[src/rtl/spi_pkg.sv]
// Shared types and constants for the SPI initiator.
package spi_pkg;

    typedef enum logic [2:0] {
        IDLE,
        SETUP,
        HIGH,
        LOW,
        DONE
    } spi_state_e;

    localparam int SPI_DEFAULT_WIDTH = 8;

    // Bus mode; only CPOL=0/CPHA=0 timing is implemented.
    localparam logic CPOL = 1'b0;
    localparam logic CPHA = 1'b0;

endpackage

[src/rtl/sync2.sv]
// Generic two-flop synchroniser, clears to zero on reset.
module sync2 #(
    parameter int WIDTH = 1
) (
    input  logic             clk_i,
    input  logic             rst_ni,
    input  logic [WIDTH-1:0] d_i,
    output logic [WIDTH-1:0] q_o
);

    logic [WIDTH-1:0] meta_q;
    logic [WIDTH-1:0] sync_q;

    always_ff @(posedge clk_i or negedge rst_ni) begin
        if (!rst_ni) begin
            meta_q <= '0;
            sync_q <= '0;
        end else begin
            meta_q <= d_i;
            sync_q <= meta_q;
        end
    end

    assign q_o = sync_q;

endmodule

[src/rtl/spi_master.sv]
// Mode-0, MSB-first, full-duplex SPI initiator: one DATA_WIDTH word per start.
module spi_master
    import spi_pkg::*;
#(
    parameter int CLK_DIV    = 2,
    parameter int DATA_WIDTH = SPI_DEFAULT_WIDTH
) (
    input  logic                  clk,
    input  logic                  rst,
    input  logic                  start,
    input  logic [DATA_WIDTH-1:0] tx_data,
    output logic                  busy,
    output logic                  done,
    output logic [DATA_WIDTH-1:0] rx_data,
    output logic                  spi_clk,
    output logic                  mosi,
    output logic                  cs_n,
    input  logic                  miso
);

    localparam int PH_W = $clog2(CLK_DIV);
    localparam int BW   = $clog2(DATA_WIDTH);
    localparam logic [PH_W-1:0] PH_RELOAD = PH_W'(CLK_DIV - 1);
    localparam logic [BW-1:0]   BIT_LAST  = BW'(DATA_WIDTH - 1);

    spi_state_e            state_q, state_d;
    logic [PH_W-1:0]       ph_q, ph_d;
    logic [BW-1:0]         bit_q, bit_d;
    logic                  last_q, last_d;
    logic [DATA_WIDTH-1:0] tx_q, tx_d;
    logic [DATA_WIDTH-1:0] rx_sh_q, rx_sh_d;
    logic [DATA_WIDTH-1:0] rx_data_q, rx_data_d;
    logic                  spi_clk_q, spi_clk_d;
    logic                  cs_n_q, cs_n_d;
    logic                  busy_q, busy_d;
    logic                  done_q, done_d;
    logic                  miso_s;
    logic                  ph_end;
    logic                  in_xfer;

    sync2 #(.WIDTH(1)) u_miso_sync (
        .clk_i  (clk),
        .rst_ni (rst),
        .d_i    (miso),
        .q_o    (miso_s)
    );

    always_ff @(posedge clk or negedge rst) begin
        if (!rst) begin
            state_q   <= IDLE;
            ph_q      <= '0;
            bit_q     <= '0;
            last_q    <= 1'b0;
            tx_q      <= '0;
            rx_sh_q   <= '0;
            rx_data_q <= '0;
            spi_clk_q <= CPOL;
            cs_n_q    <= 1'b1;
            busy_q    <= 1'b0;
            done_q    <= 1'b0;
        end else begin
            state_q   <= state_d;
            ph_q      <= ph_d;
            bit_q     <= bit_d;
            last_q    <= last_d;
            tx_q      <= tx_d;
            rx_sh_q   <= rx_sh_d;
            rx_data_q <= rx_data_d;
            spi_clk_q <= spi_clk_d;
            cs_n_q    <= cs_n_d;
            busy_q    <= busy_d;
            done_q    <= done_d;
        end
    end

    always_comb begin
        state_d   = state_q;
        bit_d     = bit_q;
        last_d    = last_q;
        tx_d      = tx_q;
        rx_sh_d   = rx_sh_q;
        rx_data_d = rx_data_q;
        ph_end    = (ph_q == '0);

        unique case (state_q)
            IDLE, DONE: begin
                state_d = IDLE;
                if (start) begin
                    state_d = SETUP;
                    tx_d    = tx_data;
                    bit_d   = BIT_LAST;
                    last_d  = 1'b0;
                end
            end
            SETUP: if (ph_end) state_d = HIGH;
            HIGH: begin
                if (ph_end) begin
                    state_d = LOW;
                    rx_sh_d = {rx_sh_q[DATA_WIDTH-2:0], miso_s};
                    // Advance mosi on the falling edge; after the last bit LOW is just cs_n hold.
                    if (bit_q != '0) begin
                        tx_d  = {tx_q[DATA_WIDTH-2:0], 1'b0};
                        bit_d = bit_q - BW'(1);
                    end else begin
                        last_d = 1'b1;
                    end
                end
            end
            LOW: begin
                if (ph_end) begin
                    if (last_q) begin
                        state_d   = DONE;
                        tx_d      = '0;
                        rx_data_d = rx_sh_q;
                    end else begin
                        state_d = HIGH;
                    end
                end
            end
            default: state_d = IDLE;
        endcase

        if (state_d != state_q) ph_d = PH_RELOAD;
        else if (!ph_end)       ph_d = ph_q - PH_W'(1);
        else                    ph_d = ph_q;

        // Outputs are registered from the next state so every pin comes straight off a flop.
        in_xfer   = (state_d == SETUP) || (state_d == HIGH) || (state_d == LOW);
        spi_clk_d = (state_d == HIGH) ^ CPOL;
        cs_n_d    = !in_xfer;
        busy_d    = in_xfer;
        done_d    = (state_d == DONE);
    end

    assign spi_clk = spi_clk_q;
    assign cs_n    = cs_n_q;
    assign busy    = busy_q;
    assign done    = done_q;
    assign mosi    = tx_q[DATA_WIDTH-1];
    assign rx_data = rx_data_q;

endmodule
[config.mk]
export PLATFORM = asap7
export DESIGN_NAME = spi_master
export DESIGN_NICKNAME = d
export VERILOG_FILES = /design/src/rtl/spi_pkg.sv /design/src/rtl/sync2.sv /design/src/rtl/spi_master.sv
export SDC_FILE = /design/constraint.sdc
export NUM_CORES = 1
export LEC_CHECK = 0
export ABC_CLOCK_PERIOD_IN_PS = 344
export BUFFER_PORTS_ARGS = -buffer_cell BUFx4_ASAP7_75t_R
export CORE_ASPECT_RATIO = 0.8
export CORE_MARGIN = 1
export CORE_UTILIZATION = 35
export CORNER = BC
export CTS_CLUSTER_DIAMETER = 8
export DETAILED_ROUTE_END_ITERATION = 10
export GPL_TIMING_DRIVEN = 0
export PLACE_DENSITY = 0.66
export SKIP_LAST_GASP = 1
export SYNTH_ARGS = -nofsm -noshare
export SYNTH_HDL_FRONTEND = slang
export SYNTH_SLANG_ARGS = --single-unit
[constraint.sdc]
# times in ps, capacitances in fF
create_clock -name clk -period 344 [get_ports clk]
set_clock_uncertainty 20 [all_clocks]
set_input_delay 68.8 -clock clk [delete_from_list [all_inputs] [get_ports clk]]
set_output_delay 68.8 -clock clk [all_outputs]
set_load 5 [all_outputs]
[asap7_excerpts/config.mk]
# Some lines of asap7/config.mk
# The design's config.mk overrides what is set with ?=.
export DONT_USE_CELLS          = *x1p*_ASAP7* *xp*_ASAP7*
export DONT_USE_CELLS          += SDF* ICG*
export IO_PLACER_H             ?= M4
export IO_PLACER_V             ?= M5
export PLACE_DENSITY ?= 0.60
export MIN_ROUTING_LAYER       ?= M2
export MIN_CLK_ROUTING_LAYER   ?= M4
export MAX_ROUTING_LAYER       ?= M7
[asap7_excerpts/tech.lef]
# Some lines of asap7/lef/asap7_tech_1x_201209.lef
LAYER M1
  TYPE ROUTING ;
  DIRECTION VERTICAL ;
  PITCH 0.036 ;
  WIDTH 0.018 ;
END M1
LAYER M2
  TYPE ROUTING ;
  DIRECTION HORIZONTAL ;
  WIDTH 0.018 ;
  PITCH 0.045 0.036 ;
END M2
LAYER M3
  TYPE ROUTING ;
  DIRECTION VERTICAL ;
  PITCH 0.036 ;
  WIDTH 0.018 ;
END M3
LAYER M4
  TYPE ROUTING ;
  DIRECTION HORIZONTAL ;
  PITCH 0.048 ;
  WIDTH 0.024 ;
END M4
LAYER M5
  TYPE ROUTING ;
  DIRECTION VERTICAL ;
  PITCH 0.048 ;
  WIDTH 0.024 ;
END M5
LAYER M6
  TYPE ROUTING ;
  DIRECTION HORIZONTAL ;
  PITCH 0.064 ;
  WIDTH 0.032 ;
END M6
LAYER M7
  TYPE ROUTING ;
  DIRECTION VERTICAL ;
  PITCH 0.064 ;
  WIDTH 0.032 ;
  TYPE ROUTING ;
  DIRECTION VERTICAL ;
END M7
# Some lines of asap7/lef/asap7sc7p5t_28_R_1x_220121a.lef
SITE asap7sc7p5t
  CLASS CORE ;
  SIZE 0.054 BY 0.270 ;
END asap7sc7p5t
[asap7_excerpts/setRC.tcl]
# Some lines of asap7/setRC.tcl
# kohm/um and fF/um, for estimates until the routed wires are extracted.
set_layer_rc -layer M2 -resistance 4.62311E-02 -capacitance 1.84542E-01
set_layer_rc -layer M3 -resistance 3.63251E-02 -capacitance 1.53955E-01
set_layer_rc -layer M4 -resistance 2.03083E-02 -capacitance 1.89434E-01
set_layer_rc -layer M5 -resistance 1.93005E-02 -capacitance 1.71593E-01
set_layer_rc -layer M6 -resistance 1.18619E-02 -capacitance 1.76146E-01
set_layer_rc -layer M7 -resistance 1.25311E-02 -capacitance 1.47030E-01
set_wire_rc -signal -resistance 3.23151E-02 -capacitance 1.73323E-01
set_wire_rc -clock -resistance 5.13971E-02 -capacitance 1.44549E-01
[asap7_excerpts/cells.lib]
/* Parts of the Liberty data used for synthesis and timing (excerpt, values as in the source). It
   holds, for a selection of cell families, the type with the most total area after synthesis of run
   1. It also covers part of the worst setup path after layout of run 1. Some of that path's arcs
   have their delay table, in full. Of an arc's conditions, only those that set its delay on the
   path are kept. Units and nominal conditions, the same in each file, are given once. Everything
   else is left out. */
/* asap7/lib/NLDM/asap7sc7p5t_AO_RVT_FF_nldm_211120.lib.gz */
library (asap7sc7p5t_AO_RVT_FF_nldm_211120) {
  delay_model : table_lookup;
  capacitive_load_unit (1,ff);
  leakage_power_unit : "1pW";
  time_unit : "1ps";
  voltage_unit : "1V";
  nom_temperature : 0;
  nom_voltage : 0.77;
  operating_conditions (PVT_0P77V_0C) {
    process : 1;
    temperature : 0;
    voltage : 0.77;
  }
  cell (AOI21x1_ASAP7_75t_R) {
    area : 0.11664;
    leakage_power () {
      value : 80.7926;
    }
    pin (Y) {
      direction : output;
      function : "(!A1 * !B) + (!A2 * !B)";
    }
    pin (A1) {
      direction : input;
      capacitance : 1.23979;
    }
    pin (A2) {
      direction : input;
      capacitance : 1.08977;
    }
    pin (B) {
      direction : input;
      capacitance : 1.24162;
    }
  }
}
/* asap7/lib/NLDM/asap7sc7p5t_INVBUF_RVT_FF_nldm_220122.lib.gz */
library (asap7sc7p5t_INVBUF_RVT_FF_nldm_211120) {
  cell (INVx1_ASAP7_75t_R) {
    area : 0.04374;
    leakage_power () {
      value : 32.6162;
    }
    pin (Y) {
      direction : output;
      function : "!A";
    }
    pin (A) {
      direction : input;
      capacitance : 0.683716;
    }
  }
}
/* asap7/lib/NLDM/asap7sc7p5t_OA_RVT_FF_nldm_211120.lib.gz */
library (asap7sc7p5t_OA_RVT_FF_nldm_211120) {
  lu_table_template (delay_template_7x7_x1) {
    variable_1 : input_net_transition;
    variable_2 : total_output_net_capacitance;
  }
  cell (OA211x2_ASAP7_75t_R) {
    area : 0.11664;
    pin (Y) {
      direction : output;
      function : "(A1 * B * C) + (A2 * B * C)";
      timing () {
        related_pin : "B";
        timing_sense : positive_unate;
        timing_type : combinational;
        when : "(A1 * A2 * C)";
        cell_fall (delay_template_7x7_x1) {
          index_1 ("5, 10, 20, 40, 80, 160, 320");
          index_2 ("1.44, 2.88, 5.76, 11.52, 23.04, 46.08, 92.16");
          values ( \
            "25.5709, 28.4498, 33.0229, 40.6906, 54.6497, 81.6411, 135.344", \
            "27.1545, 30.0301, 34.6137, 42.2793, 56.2518, 83.2508, 136.919", \
            "30.2822, 33.1619, 37.7473, 45.4664, 59.4371, 86.4662, 140.152", \
            "37.2423, 40.0897, 44.6696, 52.339, 66.1468, 93.1346, 146.809", \
            "48.6831, 51.7503, 56.5542, 64.3494, 78.3568, 105.297, 158.872", \
            "65.2794, 68.6959, 73.9071, 82.1731, 96.3258, 123.216, 176.919", \
            "90.0987, 93.9446, 99.7867, 108.586, 123.282, 150.49, 204.032" \
          );
        }
      }
    }
    pin (A1) {
      direction : input;
      capacitance : 0.541166;
    }
    pin (A2) {
      direction : input;
      capacitance : 0.570419;
    }
    pin (B) {
      direction : input;
      capacitance : 0.437017;
    }
    pin (C) {
      direction : input;
      capacitance : 0.447261;
    }
  }
}
/* asap7/lib/NLDM/asap7sc7p5t_SIMPLE_RVT_FF_nldm_211120.lib.gz */
library (asap7sc7p5t_SIMPLE_RVT_FF_nldm_250407) {
  cell (NAND2x1_ASAP7_75t_R) {
    area : 0.08748;
    cell_leakage_power : 73.0228;
    leakage_power () {
      value : 73.0228;
    }
    pin (Y) {
      direction : output;
      function : "(!A) + (!B)";
    }
    pin (A) {
      direction : input;
      capacitance : 1.07898;
    }
    pin (B) {
      direction : input;
      capacitance : 1.08055;
    }
  }
  cell (OR3x1_ASAP7_75t_R) {
    area : 0.08748;
    cell_leakage_power : 72.8067;
    leakage_power () {
      value : 72.8067;
    }
    pin (Y) {
      direction : output;
      function : "(A) + (B) + (C)";
    }
    pin (A) {
      direction : input;
      capacitance : 0.653695;
    }
    pin (B) {
      direction : input;
      capacitance : 0.613187;
    }
    pin (C) {
      direction : input;
      capacitance : 0.646268;
    }
  }
}
/* asap7/lib/NLDM/asap7sc7p5t_SEQ_RVT_FF_nldm_220123.lib */
library (asap7sc7p5t_SEQ_RVT_FF_nldm_220123) {
  lu_table_template (delay_template_7x7) {
    variable_1 : input_net_transition;
    variable_2 : total_output_net_capacitance;
  }
  cell (DFFASRHQNx1_ASAP7_75t_R) {
    area : 0.37908;
    leakage_power () {
      value : 190.671;
    }
    pin (QN) {
      direction : output;
      function : "IQN";
      timing () {
        related_pin : "CLK";
        timing_sense : non_unate;
        timing_type : rising_edge;
        cell_rise (delay_template_7x7) {
          index_1 ("5, 10, 20, 40, 80, 160, 320");
          index_2 ("0.72, 1.44, 2.88, 5.76, 11.52, 23.04, 46.08");
          values ( \
            "36.9439, 40.4758, 46.3054, 55.9834, 72.4464, 103.23, 163.707", \
            "38.459, 42.001, 47.8334, 57.5094, 74.0094, 104.727, 165.441", \
            "41.1668, 44.7092, 50.5411, 60.2201, 76.7139, 107.432, 168.159", \
            "45.1073, 48.6359, 54.4694, 64.1477, 80.6348, 111.372, 172.001", \
            "50.24, 53.786, 59.6159, 69.2883, 85.7843, 116.456, 177.253", \
            "56.9003, 60.432, 66.263, 75.9417, 92.3965, 123.158, 183.723", \
            "64.9872, 68.507, 74.3301, 83.9773, 100.474, 131.281, 191.669" \
          );
        }
      }
    }
    pin (CLK) {
      direction : input;
      capacitance : 0.503152;
    }
    pin (D) {
      direction : input;
      capacitance : 0.623429;
    }
    pin (RESETN) {
      direction : input;
      capacitance : 0.802909;
    }
    pin (SETN) {
      direction : input;
      capacitance : 1.16446;
    }
    ff (IQN,IQNN) {
      clear : "!SETN";
      clocked_on : "CLK";
      next_state : "!D";
      preset : "!RESETN";
    }
  }
}
-- Use of the excerpt's cells after synthesis of run 1
- instances and area (cell ; count ; total area (um^2)):
    DFFASRHQNx1 ; 37 ; 14.026
    AOI21x1 ; 15 ; 1.750
    NAND2x1 ; 17 ; 1.487
    OR3x1 ; 12 ; 1.050
    INVx1 ; 22 ; 0.962
    OA211x2 ; 3 ; 0.350
    types not in the excerpt (22) ; 65 ; 6.721
    total ; 171 ; 26.346

-- Slew, load and delay along the final worst setup path of run 1
With extracted wires. A load is pins plus wire; the timer also models wire resistance, so a delay can differ from the table's value at that load.
- path kind: reg2reg
- clock arrival at the launching flip-flop: 38.3 ps
- arc by arc (cell ; pins ; edges ; wire delay to the input (ps) ; input slew (ps) ; fanout ; load capacitance (fF) ; cell delay (ps)):
    DFFASRHQNx1 ; CLK -> QN ; rise -> rise ; 0.0 ; 25.2 ; 8 ; 6.40 ; 62.4
    INVx1 ; A -> Y ; rise -> fall ; 1.3 ; 49.4 ; 5 ; 3.91 ; 23.1
    OR4x1 ; A -> Y ; fall -> fall ; 0.4 ; 31.1 ; 1 ; 0.47 ; 27.1
    OA211x2 ; B -> Y ; fall -> fall ; 0.0 ; 8.7 ; 1 ; 1.47 ; 26.8
    BUFx6f ; A -> Y ; fall -> fall ; 0.1 ; 11.2 ; 9 ; 8.50 ; 16.2
    NAND2x2 ; B -> Y ; fall -> rise ; 0.5 ; 11.7 ; 8 ; 9.75 ; 19.3
    AO21x2 ; A2 -> Y ; rise -> rise ; 1.9 ; 36.5 ; 1 ; 0.85 ; 21.2
- arrival: 238.8 ps
- data required time: 349.8 ps
- slack: 111.0 ps

==> run_results.csv, run 1 <==
group,metric,value,unit
status,run_status,"finished, final reports clean",
worst_setup_path,crit_fanout,9,
clock_tree,cts_setup_buffers,0,
logic_synthesis,synth_top_cell_area_share,0.532,
worst_setup_path,cp_top_family,"flip-flops",
timing,rsz0062_at_grt,"no",
timing,fmax,4290,MHz
timing,worst_pin_slew,98.7,ps
route,m2_length,172,µm
layout,fillCellCount,388,
logic_synthesis,synthTopCellsByArea,"DFFASRHQNx1 (53%), AOI21x1 (6.6%), NAND2x1 (5.6%), OR3x1 (4.0%), INVx1 (3.7%)",
route,wl_per_cell,1.43,µm
layout,seq_area,14.0,µm²
worst_setup_path,cp_num_buf_inv,2,
layout,multi_input_area,10.0,µm²
grt,grt_max_degree,38,
clock_tree,clk_latency,39,ps
die,die_h,9.76,µm
worst_setup_path,required,350,ps
logic_synthesis,async_flop_share,1.00,
route,route.detailed.drc,0,
logic_synthesis,yosysWarnings,1,
timing,min_period,233,ps
clock_tree,clk_path_buf_depth,2,
clock_tree,cts-htree-levels,2,
worst_setup_path,critical_path_class,"reg2reg",
layout,nets,250,
grt,grt_pass1_wl,719,µm
power,powerDensity,28200,nW/µm²
worst_setup_path,critPathLaunchType,"register",
grt,gr-total-overflow,0,
clock_tree,cts_buffers,5,
worst_setup_path,path_cells,"INVx1 -> OR4x1 -> OA211x2 -> BUFx6f -> NAND2x2 -> AO21x2",
clock_tree,cts_tree,"built",
layout,syn2layout_area_growth,24.9,%
route,totalWireLength,423,µm
clock_tree,cts-root-buf,"BUFx2",
logic_synthesis,ys_seq_area_frac,0.532,
logic_synthesis,syn_area,26.3,µm²
grt,grt_pass1_vias,1639,
worst_setup_path,reg2reg_slack,111,ps
clock_tree,post_cts_resized,0,
layout,insertedDiodeCount,0,
timing,timing.setup.tns,0,ps
route,avgViaCountPerCell,5.74,
die,ios,25,
worst_setup_path,max_stage_delay,62,ps
placement,dp_hpwl,303,µm
die,design.core.area,73.1,µm²
worst_setup_path,critPathArrivalTime,239,ps
worst_setup_path,worst_path_max_delay_cell,"DFFASRHQNx1",
timing,finalHoldViolCount,0,
die,rows,28,
route,m4_length,29,µm
power,p_total,0.926,mW
route,wl_m3,199,µm
logic_synthesis,syn_inst,171,
route,antenna_left,0,
logic_synthesis,synth-seq-cells,37,
logic_synthesis,synthFlopType,"DFFASRHQNx1",
layout,drive_gt1_frac,0.331,
clock_tree,clock_sinks,37,
timing,slew_violations,0,
logic_synthesis,synth_largest_area_cell,"DFFASRHQNx1",
die,fp.dieW,11.7,µm
route,vias,1693,
timing,final.period_utilization,0.677,
placement,place_congestion,0.526,
grt,grt_use_total,0.0489,
die,initial_core_util,0.361,
logic_synthesis,synth_cell_types,28,
worst_setup_path,end_kind,"register",
power,ir_worst_vdd,0.00529,V
route,drt-initial-drc-count,35,
clock_tree,postCtsHoldBufs,0,
run,cap_violations,0,
timing,setup_violations,0,
clock_tree,clk_pin_slew,25,ps
logic_synthesis,avgSynthCellArea,0.154,µm²
placement,io_buffer_count,24,
power,leakage,16.5,nW
timing,maxSlewHeadroom,0.691,
route,drtPass1Iterations,3,
die,dieArea,114,µm²
worst_hold_path,hold_path_class,"reg2reg",
[cells in the mapped netlist, types with 2 or more instances]
cell,instances
NOR2x1,3
AND4x2,8
INVx1,22
DFFASRHQNx1,37
OR3x1,12
OR4x1,2
AO21x1,5
AND2x2,9
OA21x2,9
AO21x2,2
AND3x1,5
NAND2x1,17
OA211x2,3
BUFx6f,4
BUFx2,4
AOI21x1,15
NAND2x2,2
AO22x1,2
[cell families after synthesis]
logic type             Yosys count  share of synthesized area
DFF                             37                      0.532
other                            1                    0.00166
buffers and inverters           34                     0.0852
AOI/OAI and AO/OA               37                      0.154
and+or+nand+nor                 62                      0.226
[layer usage]
metal,up-vias,global-route usage,share of wire
M1,658,-,-
M2,933,0.115,0.41
M3,78,0.0900,0.47
M4,24,0.0138,0.069
M5,0,0.0224,0.050
M6,0,0,0
M7,-,0,0
[final timing paths]
check,start,to,cells after the start
max,state_q[0],tx_q[0],6
min,u_miso_sync.meta_q,u_miso_sync.q_o,1
max reg2reg,state_q[0],tx_q[0],6
min reg2reg,u_miso_sync.meta_q,u_miso_sync.q_o,1
max in group asynchronous,rst,cs_n,1
min in group asynchronous,rst,rx_data[0],1
[registers in the layout, summed over array words and instances, names as in the netlist, 2 cells and up]
signal and flops:
bit_q 3, rx_data 8, rx_sh_q 8, state_q 2, tx_q 8
[cell usage in the layout, fill, tap and decap left out, types with 8 or more instances in the layout]
master | synthesis | final
OR3x1 | 12 | 12
OA21x2 | 9 | 9
DFFASRHQNx1 | 37 | 37
INVx1 | 22 | 22
TIEHIx1 | 1 | 37
AND4x2 | 8 | 8
BUFx4 | 0 | 24
AND2x2 | 9 | 9
BUFx2 | 4 | 10
AOI21x1 | 15 | 15
NAND2x1 | 17 | 17
[cell type report]
| class | instances | share of cell area |
|---|---|---|
| Buffer | 10 | 0.0328 |
| Clock buffer | 8 | 0.0275 |
| Timing Repair Buffer | 24 | 0.0744 |
| Tie cell | 37 | 0.0492 |
| Multi-Input combinational cell | 99 | 0.305 |
| Tap cell | 56 | 0.0496 |
| Inverter | 24 | 0.0354 |
| Sequential cell | 37 | 0.426 |
[worst register-to-register path, delay by kind of cell (launching register included)]
kind | cells | stage delay [ps]
AND/OR/NAND/NOR | 2 | 47
AO/OA/AOI/OAI | 2 | 50
flip-flops | 1 | 62
buffers and inverters | 2 | 41
[where the power goes]
| group | switching [mW] | internal [mW] | total, mW | leakage (nW) |
|---|---|---|---|---|
| logic | 0.251 | 0.231 | 0.483 | 11.4 |
| clock network | 0.0532 | 0.0624 | 0.116 | 0.718 |
| registers | 0.0586 | 0.269 | 0.328 | 4.45 |
| total | 0.363 | 0.563 | 0.926 | 16.5 |
[metrics by stage]
| stage | cells | instance area (µm²) | setup WS, ps | util | hold slack (ps) |
|---|---|---|---|---|---|
| floorplan | 207 | 27.9 | 134 | - | 10.8 |
| global placement | 287 | 32.0 | 120 | 0.438 | 10.9 |
| detailed placement | 287 | 32.0 | 119 | 0.438 | 11.6 |
| CTS | 295 | 32.9 | 114 | 0.450 | 11.1 |
| global route | 295 | 32.9 | 104 | 0.450 | 9.41 |
| finish | 295 | 32.9 | 111 | 0.450 | 11.4 |
Note: power is estimated with default switching activity, not from simulation.
==> inputs of run 2 (changes only) <==
--- a/config.mk
+++ b/config.mk
@@ -5,7 +5,7 @@
 export SDC_FILE = /design/constraint.sdc
 export NUM_CORES = 1
 export LEC_CHECK = 0
-export ABC_CLOCK_PERIOD_IN_PS = 344
+export ABC_CLOCK_PERIOD_IN_PS = 200
 export BUFFER_PORTS_ARGS = -buffer_cell BUFx4_ASAP7_75t_R
 export CORE_ASPECT_RATIO = 0.8
 export CORE_MARGIN = 1
@@ -14,7 +14,7 @@
 export CTS_CLUSTER_DIAMETER = 8
 export DETAILED_ROUTE_END_ITERATION = 10
 export GPL_TIMING_DRIVEN = 0
-export PLACE_DENSITY = 0.66
+export PLACE_DENSITY = 0.68
 export SKIP_LAST_GASP = 1
 export SYNTH_ARGS = -nofsm -noshare
 export SYNTH_HDL_FRONTEND = slang
==> constraint.sdc (replaced) <==
# times in ps, capacitances in fF
create_clock -name clk -period 200 [get_ports clk]
set_clock_uncertainty 20 [all_clocks]
set_input_delay 40 -clock clk [delete_from_list [all_inputs] [get_ports clk]]
set_output_delay 40 -clock clk [all_outputs]
set_load 5 [all_outputs]
==> run_results.csv, run 2 (same netlist as run 1, synthesis figures left out) <==
group,metric,value,unit
worst_setup_path,critical_path_class,"reg2reg",
die,initial_core_util,0.361,
timing,min_period,199,ps
layout,fin_util,0.469,
timing,fin_hold_ws,3.97,ps
grt,grt_pass1_vias,1618,
timing,setup_violations,0,
timing,slew_violations,0,
worst_setup_path,reg2reg_to,"tx_q[0]",
route,avgViaCountPerCell,5.67,
worst_setup_path,critPathLaunchType,"register",
run,cap_violations,0,
layout,drive_gt1_frac,0.380,
worst_setup_path,r2r-start,"state_q[0]",
worst_setup_path,cp_top_family,"compound AO/OA/AOI/OAI gates",
die,die_h,9.76,µm
clock_tree,clk_path_buf_depth,2,
timing,finalHoldViolCount,0,
route,drtPass1Iterations,3,
worst_setup_path,ff2ff_path_depth,6,
timing,rsz0062_at_grt,"yes",
timing,fmax,5030,MHz
grt,grt_max_degree,38,
grt,grt.busiest_layer,"M2",
grt,use_m4,0.0142,
worst_setup_path,reg2reg_slack,1,ps
grt,use_m2,0.115,
power,ir_worst_vdd,0.0103,V
timing,worst_pin_slew,71.3,ps
clock_tree,clk_latency,37,ps
layout,stdcell_count,311,
die,rows,28,
placement,place_congestion,0.529,
power,powerDensity,48200,nW/µm²
clock_tree,cts-root-buf,"BUFx2",
status,run_status,"finished, final reports clean",
route,antenna_left,0,
worst_setup_path,cp_num_buf_inv,2,
power,leakage,17.6,nW
grt,grt_pass1_wl,727,µm
clock_tree,cts_tree,"built",
die,design.core.area,73.1,µm²
die,dieArea,114,µm²
placement,dp_slack,-14.5,ps
die,fp.dieW,11.7,µm
layout,stdcell_area,34.2,µm²
clock_tree,clk_pin_slew,22,ps
clock_tree,cts_buffers,5,
grt,gr-total-overflow,0,
timing,postLayoutSetupSlackWorst,1.21,ps
placement,dp_hpwl,299,µm
worst_hold_path,hold_path_class,"in2async",
timing,timing.setup.tns,0,ps
route,vias,1762,
layout,fillCellCount,374,
worst_setup_path,required,206,ps
worst_setup_path,critPathArrivalTime,205,ps
layout,layout_common_cells,"DFFASRHQNx1 (37), TIEHIx1 (37), BUFx4 (24)",
layout,insertedDiodeCount,0,
layout,syn2layout_area_growth,30.0,%
timing,maxSlewHeadroom,0.777,
grt,grt_use_m3,0.0849,
route,drt-initial-drc-count,64,
route,totalWireLength,431,µm
worst_setup_path,end_kind,"register",
route,wl_per_cell,1.39,µm
worst_setup_path,max_stage_delay,57,ps
clock_tree,clock_sinks,37,
die,ios,25,
power,p_total,1.65,mW
worst_setup_path,worst_path_max_delay_cell,"DFFASRHQNx1",
placement,io_buffer_count,24,
worst_setup_path,crit_fanout,5,
placement,placed_cell_area,32.0,µm²
clock_tree,cts-htree-levels,2,
worst_setup_path,path_cells,"BUFx3 -> AO21x1 -> OA211x2 -> BUFx6f -> NAND2x2 -> AO21x2",
grt,grt_use_total,0.0487,
route,route.detailed.drc,0,
placement,placed_cells,287,
timing,final.period_utilization,0.994,
layout,nets,267,
## run 2: cell types whose count changed in the layout (fill, tap and decap cells not counted), sizes merged
cell	delta
BUF	+16
## run 2: power by group
| part | switching [mW] | internal (mW) |
|---|---|---|
| sequential | 0.0900 | 0.463 |
| combinational | 0.467 | 0.484 |
| clock | 0.0850 | 0.0625 |
| total | 0.642 | 1.01 |
## run 2: how the worst max path moves through the flow
stage                          start      end  cells after the start
after floorplan           state_q[0]  tx_q[0]                      6
after global placement    state_q[0]  tx_q[0]                      6
after detailed placement  state_q[0]  tx_q[0]                      6
after CTS                 state_q[0]  tx_q[0]                      6
after global routing      state_q[0]  tx_q[0]                      6
final                     state_q[0]  tx_q[0]                      6
## run 2: cell type report
type,count,area (µm²),share of cell area
Inverter,24,1.18,0.0345
Buffer,10,1.14,0.0332
Timing Repair Buffer,41,3.99,0.117
Sequential cell,37,14.0,0.410
Multi-Input combinational cell,99,10.0,0.293
Tap cell,56,1.63,0.0477
Clock buffer,7,0.612,0.0179
Tie cell,37,1.62,0.0473
## run 2: repair_timing
| item | CTS | global route |
|---|---|---|
| hold endpoints to repair | 37 | 0 |
| setup endpoints to repair | 17 | 11 |
| setup buffers | 8 | 5 |
| gates resized for setup | 1 | 2 |
| hold buffers | 3 | 0 |
| pin swaps | 3 | 0 |
| gates cloned | 0 | 1 |
## run 2: metal layers
metal | wire length, µm | part of all wire | vias up
M7 | 0 | 0 | -
M6 | 0 | 0 | 0
M5 | 24 | 0.056 | 0
M4 | 30 | 0.070 | 25
M3 | 194 | 0.45 | 82
M2 | 181 | 0.42 | 964
M1 | - | - | 691
==> inputs of run 3 (changes only) <==
--- a/config.mk
+++ b/config.mk
@@ -7,6 +7,8 @@
 export LEC_CHECK = 0
 export ABC_CLOCK_PERIOD_IN_PS = 200
 export BUFFER_PORTS_ARGS = -buffer_cell BUFx4_ASAP7_75t_R
+export CELL_PAD_IN_SITES_DETAIL_PLACEMENT = 1
+export CELL_PAD_IN_SITES_GLOBAL_PLACEMENT = 1
 export CORE_ASPECT_RATIO = 0.8
 export CORE_MARGIN = 1
 export CORE_UTILIZATION = 35
@@ -14,7 +16,7 @@
 export CTS_CLUSTER_DIAMETER = 8
 export DETAILED_ROUTE_END_ITERATION = 10
 export GPL_TIMING_DRIVEN = 0
-export PLACE_DENSITY = 0.68
+export PLACE_DENSITY = 0.78
 export SKIP_LAST_GASP = 1
 export SYNTH_ARGS = -nofsm -noshare
 export SYNTH_HDL_FRONTEND = slang
==> run_results.csv, run 3 (same netlist as run 1, synthesis figures left out) <==
group,metric,value,unit
die,initial_core_util,0.361,
timing,final.period_utilization,1.00,
layout,drive_gt1_frac,0.378,
timing,worst_pin_slew,71.9,ps
grt,grt_pass1_wl,798,µm
clock_tree,clk_latency,39,ps
clock_tree,clk_path_buf_depth,2,
clock_tree,cts_tree,"built",
timing,finalHoldViolCount,0,
worst_setup_path,required,207,ps
route,drt-initial-drc-count,64,
placement,io_buffer_count,24,
clock_tree,cts_buffers,5,
power,leakage,17.5,nW
placement,place_congestion,0.527,
timing,setup_violations,1,
route,avgViaCountPerCell,5.74,
timing,fin_hold_ws,5.27,ps
grt,grt_use_total,0.0543,
route,totalWireLength,464,µm
worst_setup_path,critical_path_class,"reg2reg",
layout,insertedDiodeCount,0,
layout,syn2layout_area_growth,29.5,%
route,antenna_left,0,
grt,gr-total-overflow,0,
status,run_status,"complete, but fails checks",
route,vias,1778,
grt,grt_max_degree,38,
route,drtPass1Iterations,3,
grt,grt_pass1_vias,1769,
power,powerDensity,48200,nW/µm²
die,die_h,9.76,µm
power,ir_worst_vdd,0.00960,V
layout,fin_util,0.467,
route,wl_per_cell,1.50,µm
route,route.detailed.drc,0,
timing,maxSlewHeadroom,0.775,
clock_tree,clock_sinks,37,
worst_setup_path,end_kind,"register",
timing,rsz0062_at_grt,"yes",
die,fp.dieW,11.7,µm
die,dieArea,114,µm²
timing,postLayoutSetupSlackWorst,-0.770,ps
layout,nets,265,
clock_tree,cts-root-buf,"BUFx2",
timing,min_period,201,ps
layout,layout_common_cells,"DFFASRHQNx1 (37), TIEHIx1 (37), BUFx4 (24)",
worst_setup_path,critPathLaunchType,"register",
die,design.core.area,73.1,µm²
worst_setup_path,critPathArrivalTime,207,ps
worst_hold_path,hold_path_class,"in2reg",
timing,fmax,4980,MHz
die,rows,28,
worst_setup_path,crit_fanout,9,
clock_tree,cts-htree-levels,2,
run,cap_violations,0,
status,violations,"negative setup slack",
die,ios,25,
clock_tree,clk_pin_slew,27,ps
placement,dp_hpwl,324,µm
timing,slew_violations,0,
## run 3: cell count changes in the layout (fill, tap and decap cells not counted)
| cell | previous run | this run |
|---|---|---|
| BUFx4f | 1 | 2 |
| BUFx8 | 1 | 0 |
| INVx4 | 1 | 3 |
| BUFx3 | 11 | 9 |
| BUFx2 | 14 | 13 |
## run 3: path summary, 6_finish.rpt
kind,endpoint,startpoint,slack [ps],cells after the start
worst max-delay path,tx_q[0],done,-0.8,7
worst min-delay path,u_miso_sync.meta_q,miso,5,3
worst max register to register,tx_q[0],done,-0.8,7
worst min register to register,u_miso_sync.q_o,u_miso_sync.meta_q,12,1
max in group asynchronous,cs_n,rst,116,3
min in group asynchronous,tx_q[7],rst,10,3
## run 3: critical path, cell delays in order, from the launching register on
cell and delay (ps):
DFFASRHQNx1 46, BUFx6f 18, INVx6 6, OR4x1 25, OA211x2 27, BUFx6f 16
NAND2x2 12, AO21x2 16
## run 3: report_power, final
group | internal [mW] | leakage [nW] | switching (mW) | total (mW)
clock network | 0.0467 | 0.391 | 0.0989 | 0.146
registers | 0.463 | 4.45 | 0.0897 | 0.553
logic | 0.475 | 12.7 | 0.472 | 0.946
## run 3: what timing repair did
action	CTS	global route
hold endpoints to repair	38	2
setup buffers	11	1
hold buffers	3	1
pin swaps	2	1
gates resized for setup	2	0
setup endpoints to repair	19	9
## run 3: per-stage QoR
stage          std cells  TNS [ps]  cell area, µm²  worst slack (ps)  power (mW)
3_5_place_dp         287     -85.2            32.0             -18.8        1.41
5_1_grt              310     -24.6            34.1             -3.40        1.71
2_1_floorplan        207     -3.55            27.9             -3.55        1.25
4_1_cts              308    -0.799            34.0            -0.799        1.65
3_3_place_gp         287     -71.3            32.0             -16.5        1.40
6_report             310    -0.770            34.1            -0.770        1.64
## run 3: layer usage
metal	routed length [µm]	GRT usage
M7	0	0
M6	0	0
M5	24	0.0249
M4	32	0.0174
M3	216	0.0990
M2	191	0.126
## run 3: area by class of cell
cell class	instances	area (µm²)
inverter	24	1.18
tie	37	1.62
timing repair buffer	40	3.97
sequential	37	14.0
clock inverter	2	0.175
multi-input combinational	99	10.0
fill	494	39.0
buffer	9	1.04
tap	56	1.63
clock buffer	6	0.437
